<file path="src/rtl/mem_arbiter.sv">
`default_nettype none
// ============================================================================
// mem_arbiter : LOAD/RUN/HALT run control and host/core arbitration onto a
//               single synchronous-read memory port, with host anti-starvation.
// Revision    : 1.0
// ============================================================================
module mem_arbiter #(
  parameter int ADDR_WIDTH   = 16,
  parameter int DATA_WIDTH   = 8,
  parameter int STARVE_LIMIT = 4
) (
  input  logic                  clk,
  input  logic                  reset,
  // host (loader/debug) requester
  input  logic                  host_req,
  input  logic                  host_we,
  input  logic [ADDR_WIDTH-1:0] host_addr,
  input  logic [DATA_WIDTH-1:0] host_din,
  output logic                  host_gnt,
  output logic                  host_rvalid,
  output logic [DATA_WIDTH-1:0] host_rdata,
  // core (fetcher/decoder) requester
  input  logic                  core_req,
  input  logic                  core_we,
  input  logic [ADDR_WIDTH-1:0] core_addr,
  input  logic [DATA_WIDTH-1:0] core_din,
  output logic                  core_gnt,
  output logic                  core_rvalid,
  output logic [DATA_WIDTH-1:0] core_rdata,
  // run control
  input  logic                  start,
  input  logic                  halt_req,
  output logic                  core_run,
  // shared memory port
  output logic                  mem_we,
  output logic [ADDR_WIDTH-1:0] mem_addr,
  output logic [DATA_WIDTH-1:0] mem_din,
  input  logic [DATA_WIDTH-1:0] mem_dout,
  output logic [1:0]            state
);

  localparam int CNT_W = (STARVE_LIMIT > 0) ? $clog2(STARVE_LIMIT + 1) : 1;
  localparam logic [CNT_W-1:0] CNT_MAX = CNT_W'(STARVE_LIMIT);

  typedef enum logic [1:0] {
    ST_LOAD = 2'd0,
    ST_RUN  = 2'd1,
    ST_HALT = 2'd2
  } state_t;

  state_t           cur_state;
  state_t           nxt_state;
  logic [CNT_W-1:0] starve_cnt;
  logic [CNT_W-1:0] starve_nxt;
  logic             host_rv_q;
  logic             core_rv_q;

  always_ff @(posedge clk or posedge reset) begin
    if (reset) begin
      cur_state  <= ST_LOAD;
      starve_cnt <= '0;
    end else begin
      cur_state  <= nxt_state;
      starve_cnt <= starve_nxt;
    end
  end

  // Grants are combinational so an access issues in the same cycle it is requested.
  always_comb begin
    nxt_state = cur_state;
    host_gnt  = 1'b0;
    core_gnt  = 1'b0;
    core_run  = 1'b0;
    case (cur_state)
      ST_LOAD, ST_HALT: begin
        host_gnt = host_req;
        if (start && !halt_req) nxt_state = ST_RUN;
      end
      ST_RUN: begin
        core_run = 1'b1;
        if (host_req && core_req) begin
          if (starve_cnt == CNT_MAX) host_gnt = 1'b1;
          else                       core_gnt = 1'b1;
        end else begin
          host_gnt = host_req;
          core_gnt = core_req;
        end
        if (halt_req) nxt_state = ST_HALT;
      end
      default: nxt_state = ST_LOAD;
    endcase
  end

  // Counts consecutive core wins while the host is kept waiting.
  always_comb begin
    starve_nxt = '0;
    if (host_req && core_gnt) starve_nxt = starve_cnt + 1'b1;
  end

  always_comb begin
    mem_we   = 1'b0;
    mem_addr = '0;
    mem_din  = '0;
    if (host_gnt) begin
      mem_we   = host_we;
      mem_addr = host_addr;
      mem_din  = host_din;
    end else if (core_gnt) begin
      mem_we   = core_we;
      mem_addr = core_addr;
      mem_din  = core_din;
    end
  end

  always_ff @(posedge clk or posedge reset) begin
    if (reset) begin
      host_rv_q <= 1'b0;
      core_rv_q <= 1'b0;
    end else begin
      host_rv_q <= host_gnt & ~host_we;
      core_rv_q <= core_gnt & ~core_we;
    end
  end

  assign host_rvalid = host_rv_q;
  assign core_rvalid = core_rv_q;
  assign host_rdata  = host_rv_q ? mem_dout : '0;
  assign core_rdata  = core_rv_q ? mem_dout : '0;
  assign state       = cur_state;

endmodule
`default_nettype wire

</file>
<file path="config.mk">
export PLATFORM = ihp-sg13g2
export DESIGN_NAME = mem_arbiter
export DESIGN_NICKNAME = d
export VERILOG_FILES = /design/src/rtl/mem_arbiter.sv
export SDC_FILE = /design/constraint.sdc
export NUM_CORES = 1
export LEC_CHECK = 0
export BUFFER_PORTS_ARGS = -buffer_cell sg13g2_buf_2
export CORE_AREA = 20 20 83 86
export CTS_CLUSTER_DIAMETER = 100
export DETAILED_ROUTE_END_ITERATION = 6
export DIE_AREA = 0 0 103 106
export PLACE_DENSITY = 0.83
export REMOVE_ABC_BUFFERS = 1
export SKIP_LAST_GASP = 1
export SYNTH_ARGS = -nofsm -noshare
export SYNTH_HDL_FRONTEND = slang
export SYNTH_SLANG_ARGS = --single-unit
</file>
<file path="constraint.sdc">
create_clock -name clk -period 1.6 [get_ports clk]
set_clock_uncertainty 0.2 [all_clocks]
set_input_delay 0 -clock clk [delete_from_list [all_inputs] [get_ports clk]]
set_output_delay 0 -clock clk [all_outputs]
set_load 0.005 [all_outputs]
</file>
== Yosys cells after proc, flatten, opt, wreduce, memory -nomap -nowiden ==
Index checks and enable logic that the tools add are counted.

* Register bits: 7
* Bits of input ports: 64
* Output and inout bits: 48
* Word-level logic and storage cells: 40

* Add/subtract/negate cells: 1
* Equal/unequal tests: 5
* Muxes and demuxes: 19
* Bitwise gates (word level): 4
* Reductions and logical operators: 7

{| class="wikitable"
|+ Operator list
! operator !! count
|-
| 16-bit 2-to-1 mux || 2
|-
| 8-bit 2-to-1 mux || 4
|-
| 1-bit 2-to-1 mux || 8
|-
| 2-bit 2-to-1 mux || 2
|-
| 2-bit != test, second input constant || 2
|-
| 2-bit one-hot mux with 2 select lines || 1
|-
| 3-bit by 1-bit adder with 3-bit output, second input constant || 1
|-
| 3-bit equality test, second input constant || 1
|-
| 1-bit logical AND || 3
|-
| 3-bit 2-to-1 mux || 1
|-
| 1-bit bitwise AND || 2
|-
| 2-bit by 1-bit equality test with 1-bit output, second input constant || 1
|-
| 2-bit equality test, second input constant || 1
|-
| 2-bit zero test || 1
|-
| 1-bit NOT || 2
|-
| 1-bit one-hot mux with 2 select lines || 1
|-
| 2-bit AND reduction || 1
|-
| 2-bit OR reduction || 1
|-
| 1-bit zero test || 1
|}

== Depth between registers and ports, before layout ==
* Depth after elaboration: 6
* Mapped depth: 6

== Least setup slack after synthesis ==
No wires, ideal clock.

* Path kind: flip-flop to flip-flop
* From: register cur_state[1] (netlist: state[1])
* To: register core_rv_q (netlist: core_rvalid)
* Setup time: 119 ps
* Arrival: 711 ps
* Required time: 1281 ps
* Path slack: 570 ps
* Cell stages (with the launch flop): 5
* Buffers on the path: 1
* Cell sequence: dfrbpq_1 -> nand3b_1 -> a21oi_2 -> buf_8 -> nor2b_1

* Cells in the longest elaborated chain, start to end: 3

{| class="wikitable"
|+ Ends and longest elaborated chain
! item !! RTL line !! source
|-
| start: declaration || 51 || <nowiki>state_t cur_state;</nowiki>
|-
| start signal: assignment || 63 || <nowiki>cur_state <= nxt_state;</nowiki>
|-
| 2-bit by 1-bit equality test with 1-bit output || 74 || <nowiki>case (cur_state)</nowiki>
|-
| 1-bit 2-to-1 mux || 74 ||
|-
| via core_gnt || 27 || <nowiki>output logic core_gnt,</nowiki>
|-
| 1-bit bitwise AND || 121 || <nowiki>core_rv_q <= core_gnt & ~core_we;</nowiki>
|-
| end signal: assignment || 121 ||
|-
| end: declaration || 56 || <nowiki>logic core_rv_q;</nowiki>
|}

The timed path passes the listed nets, and every way through them passes these cells.
A chain may end at the register's enable or synchronous reset.

== Final worst setup path ==
* From: register starve_cnt[2]
* To: output port mem_addr[0]

* Cells in the longest elaborated chain, start to end: 6
* Elaborated cells between the ends (all ways): 9
* Classes of those cells: eq/ne (1); mux (8)

{| class="wikitable"
|+ Ends and longest elaborated chain
! item !! RTL line !! source
|-
| start: declaration || 53 || <nowiki>logic [CNT_W-1:0] starve_cnt;</nowiki>
|-
| start signal: assignment || 64 || <nowiki>starve_cnt <= starve_nxt;</nowiki>
|-
| 3-bit equality test (*) || 82 || <nowiki>if (starve_cnt == CNT_MAX) host_gnt = 1'b1;</nowiki>
|-
| 1-bit 2-to-1 mux || 82 ||
|-
| 1-bit 2-to-1 mux || 81 || <nowiki>if (host_req && core_req) begin</nowiki>
|-
| 1-bit 2-to-1 mux || 74 ||
|-
| 16-bit 2-to-1 mux || 108 || <nowiki>end else if (core_gnt) begin</nowiki>
|-
| 16-bit 2-to-1 mux (*) || 104 || <nowiki>if (host_gnt) begin</nowiki>
|-
| end: declaration || 36 || <nowiki>output logic [ADDR_WIDTH-1:0] mem_addr,</nowiki>
|}

Mark *: on every way between the ends. The rest lies on a longest branch, timed or not.

==> metrics.md <==
| Metric | Value |
|---|---|
| RePlAce Congestion | `0.640` |
| Number of CTS-inserted buffers | `3` |
| Final Hold Viols | `1` |
| Clock-pin slew of the registers on the worst-case setup and hold paths | `0.04 ns` |
| Antenna violations before repair | `0` |
| Register area share after synthesis | `0.245` |
| Combined area of all synthesized cells | `0.00140 mm²` |
| Flop and latch count out of synthesis | `7` |
| Global-route wire length before repair | `8.78 mm` |
| Maximum clock frequency | `0.689 GHz` |
| Total stage count of the critical path | `7` |
| Worst hold stages | `3` |
| Endpoint of the most critical register-to-register path | `starve_cnt[2]` |
| Worst Hold Slack | `-0.00103 ns` |
| CTS tree | `done` |
| Area growth, synth to finish | `87.1%` |
| Core occupancy in the finished layout | `0.693` |
| Slew Viols, Final | `0` |
| Width of the die | `103 µm` |
| Crit path max-delay family | `buffers and inverters` |
| Global routing usage on Metal2 | `0.175` |
| Fraction of the cycle the final worst path needs | `0.907` |
| Most frequent cell on the critical path | `buf_1` |
| Result of the run | `complete, but fails checks` |
| Via count | `1228` |
| Power density over cell area | `approximately 210 mW/mm²` |
| Overflow left after global routing | `0` |
| GR Util All Layers | `0.0757` |
| Setup WS post-layout | `~0.15 ns` |
| Area of all placed cells without fillers | `approximately 0.0026 mm²` |
| Arrival time reported for the critical path endpoint | `around 1.3 ns` |
| Cell with the largest stage delay on the worst path | `dfrbpq_1` |
| Post-CTS sizing | `0` |
| Cell Rows | `16` |
| Setup repair after global routing missed its margin | `false` |
| Routing layer with the top usage in global route | `Metal2` |
| Lkg Pwr | `94.5 nW` |
| WL/cell | `between 20 and 25 µm` |
| Final routed wirelength across all metal layers | `6.03 mm` |
| Depth of the worst register-to-register path | `5` |
| Slew at the pin closest to its max-slew limit | `about 0.20 ns` |
| Mean instance size in the synthesized netlist | `10.7 µm²` |
| Maximum buffer depth of the clock tree | `2` |
| Endpoint of the most critical setup path | `mem_addr[0]` |
| Clock Root Buffer | `buf_2` |
| Number of nets in the finished design | `329` |
| Gate count of the mapped netlist | `131` |
| Number of top-level pins | `between 100 and 150` |
| Startpoint type of the worst setup path | `flop` |
| DP Area | `0.00237 mm²` |
| Number of distinct library cells after synthesis | `18` |
| Number of search-and-repair iterations in the first detailed-routing pass | `4` |
| Post-place setup slack | `around 0.32 ns` |
| Mean number of vias per cell | `4.65` |
| Setup-failing EPs final | `0` |
| Routed Antenna Nets | `0` |
| Port Buf Inserts | `111` |
| Residual DRC count | `0` |
| Metal3 GRT Util | `0.134` |
| WP buf/inv | `3` |
| Number of well-tap cells placed | `0` |
| Maximum Capacitance Violations | `0` |
| Largest net degree at the start of global routing | `9` |
| Final sum of negative setup slack | `0 ns` |
| Type of the worst setup path | `flop to primary output` |
| Hold buffer count at cts | `13` |
| Sum of net half-perimeters after detailed placement | `5.21 mm` |
| Die Footprint | `about 0.011 mm²` |
| R2R setup slack | `0.23 ns` |
| Proportion of layout cells with a drive suffix above 1 | `0.447` |
| Total core area | `about 0.0038 mm²` |
| Buffers inserted during post-CTS setup optimization | `0` |
| Clock latency on the worst-skew pair | `0.15 ns` |
| Critical register-to-register path startpoint | `state[0]` |
| Relative slew margins | `0.919` |
| Pins over their fanout limit | `0` |
| Initial core utilization | `0.370` |
| Number of diodes | `0` |
| Total number of H-tree levels | `1` |
| Die Height | `106 µm` |
| Total clock sinks | `7` |
| GR Util Metal4 | `0` |
| Cells along the critical path | `nor2b_2 > a21oi_2 > nand2b_1 > buf_1 > buf_1 > o21ai_1 > buf_2` |
| Number of global-route vias before repair | `1303` |
| Worst hold-check path type | `input pin to primary output` |
| Violation count after the first detailed-route iteration | `53` |
| Yosys warning count | `1` |
| CP endpoint kind | `primary output` |
| CP required | `1.40 ns` |
| Failing checks | `negative hold slack` |
| Beginning of the critical path | `starve_cnt[2]` |
| Filler cell count | `200` |
| Critical path's largest stage delay | `about 0.2 ns` |
| Biggest fanout along the worst timing path | `6` |
| Time the worst path needs with I/O delays and setup | `1.45 ns` |
| Highest ir drop seen on vdd | `1.21 mV` |
## worst min-delay path by stage
stage                          to        start
floorplan             core_rvalid      core_we
global placement      core_rvalid      core_we
detailed placement    host_rvalid      host_we
CTS                 host_rdata[4]  mem_dout[4]
global route        host_rdata[4]  mem_dout[4]
finish              host_rdata[4]  mem_dout[4]
## through the flow
step	power, mW	cells
3_5_place_dp	0.462	247
4_1_cts	0.560	264
3_3_place_gp	0.460	247
2_1_floorplan	0.326	126
5_1_grt	0.589	264
6_report	0.560	264
## layer usage
layer / routed length [µm] / share of wire / vias up
Metal1: - / - / 672
Metal2: 2830 / 0.47 / 524
Metal4: 99 / 0.016 / 0
Metal5: 0 / 0 / -
Metal3: 3100 / 0.51 / 32
## worst register-to-register path, stage delays in order (launching register included)
cell and delay [ns]:
dfrbpq_1 0.23, inv_1 0.06, nor2_1 0.15, nand3_1 0.11, dlygate4sd3_1 0.42, a21oi_1 0.08
## state kept, by name (all words and copies together) (netlist names)
name	cells
starve_cnt	3
state	2
core_rvalid	1
host_rvalid	1
## logic make-up (layout without fill, tap and decap cells)
kind of cell | count (synthesis) | in the layout | synth area share
buf+inv | 35 | 168 | 0.195
compound gates | 33 | 33 | 0.223
flops | 7 | 7 | 0.245
simple gates | 55 | 55 | 0.326
xor+xnor | 1 | 1 | 0.0104
## synthesized netlist by cell type
| cell | n | share of area |
|---|---|---|
| o21ai_1 | 27 | 0.18 |
| a22oi_1 | 1 | 0.0078 |
| nor3_1 | 1 | 0.0065 |
| nand3b_1 | 2 | 0.018 |
| nor2b_2 | 1 | 0.0091 |
| inv_1 | 30 | 0.12 |
| nor2_1 | 5 | 0.026 |
| nor2b_1 | 3 | 0.019 |
| xnor2_1 | 1 | 0.010 |
| buf_4 | 1 | 0.010 |
| nand3_1 | 1 | 0.0065 |
| and2_1 | 16 | 0.10 |
| nand2_1 | 25 | 0.13 |
| buf_8 | 4 | 0.068 |
| nand2b_1 | 1 | 0.0065 |
| a21oi_2 | 2 | 0.021 |
| a21oi_1 | 3 | 0.019 |
| dfrbpq_1 | 7 | 0.25 |
## cell type report
cell class              count  area, µm²  share of cell area
repair buffers            134       1290               0.495
multi-input cells          89        782               0.299
flip-flops and latches      7        343               0.131
inverters                  30        163              0.0625
clock buffers               3       27.2              0.0104
clock inverters             1       5.44             0.00208
## layout by cell type, fill, tap and decap left out, types with 2 or more instances in the layout
cell,Yosys,layout
a21oi_1,3,3
dfrbpq_1,7,7
nor2b_1,3,3
nand3b_1,2,2
dlygate4sd3_1,0,13
inv_1,30,31
buf_1,0,9
o21ai_1,27,27
nand2_1,25,25
nor2_1,5,5
a21oi_2,2,2
and2_1,16,16
buf_2,0,115
## where the power goes
group	switching, mW	internal [mW]	total (mW)
registers	0.00763	0.248	0.256
logic	0.0958	0.129	0.224
clock network	0.0408	0.0389	0.0797
(Power assumes the default switching activity.)
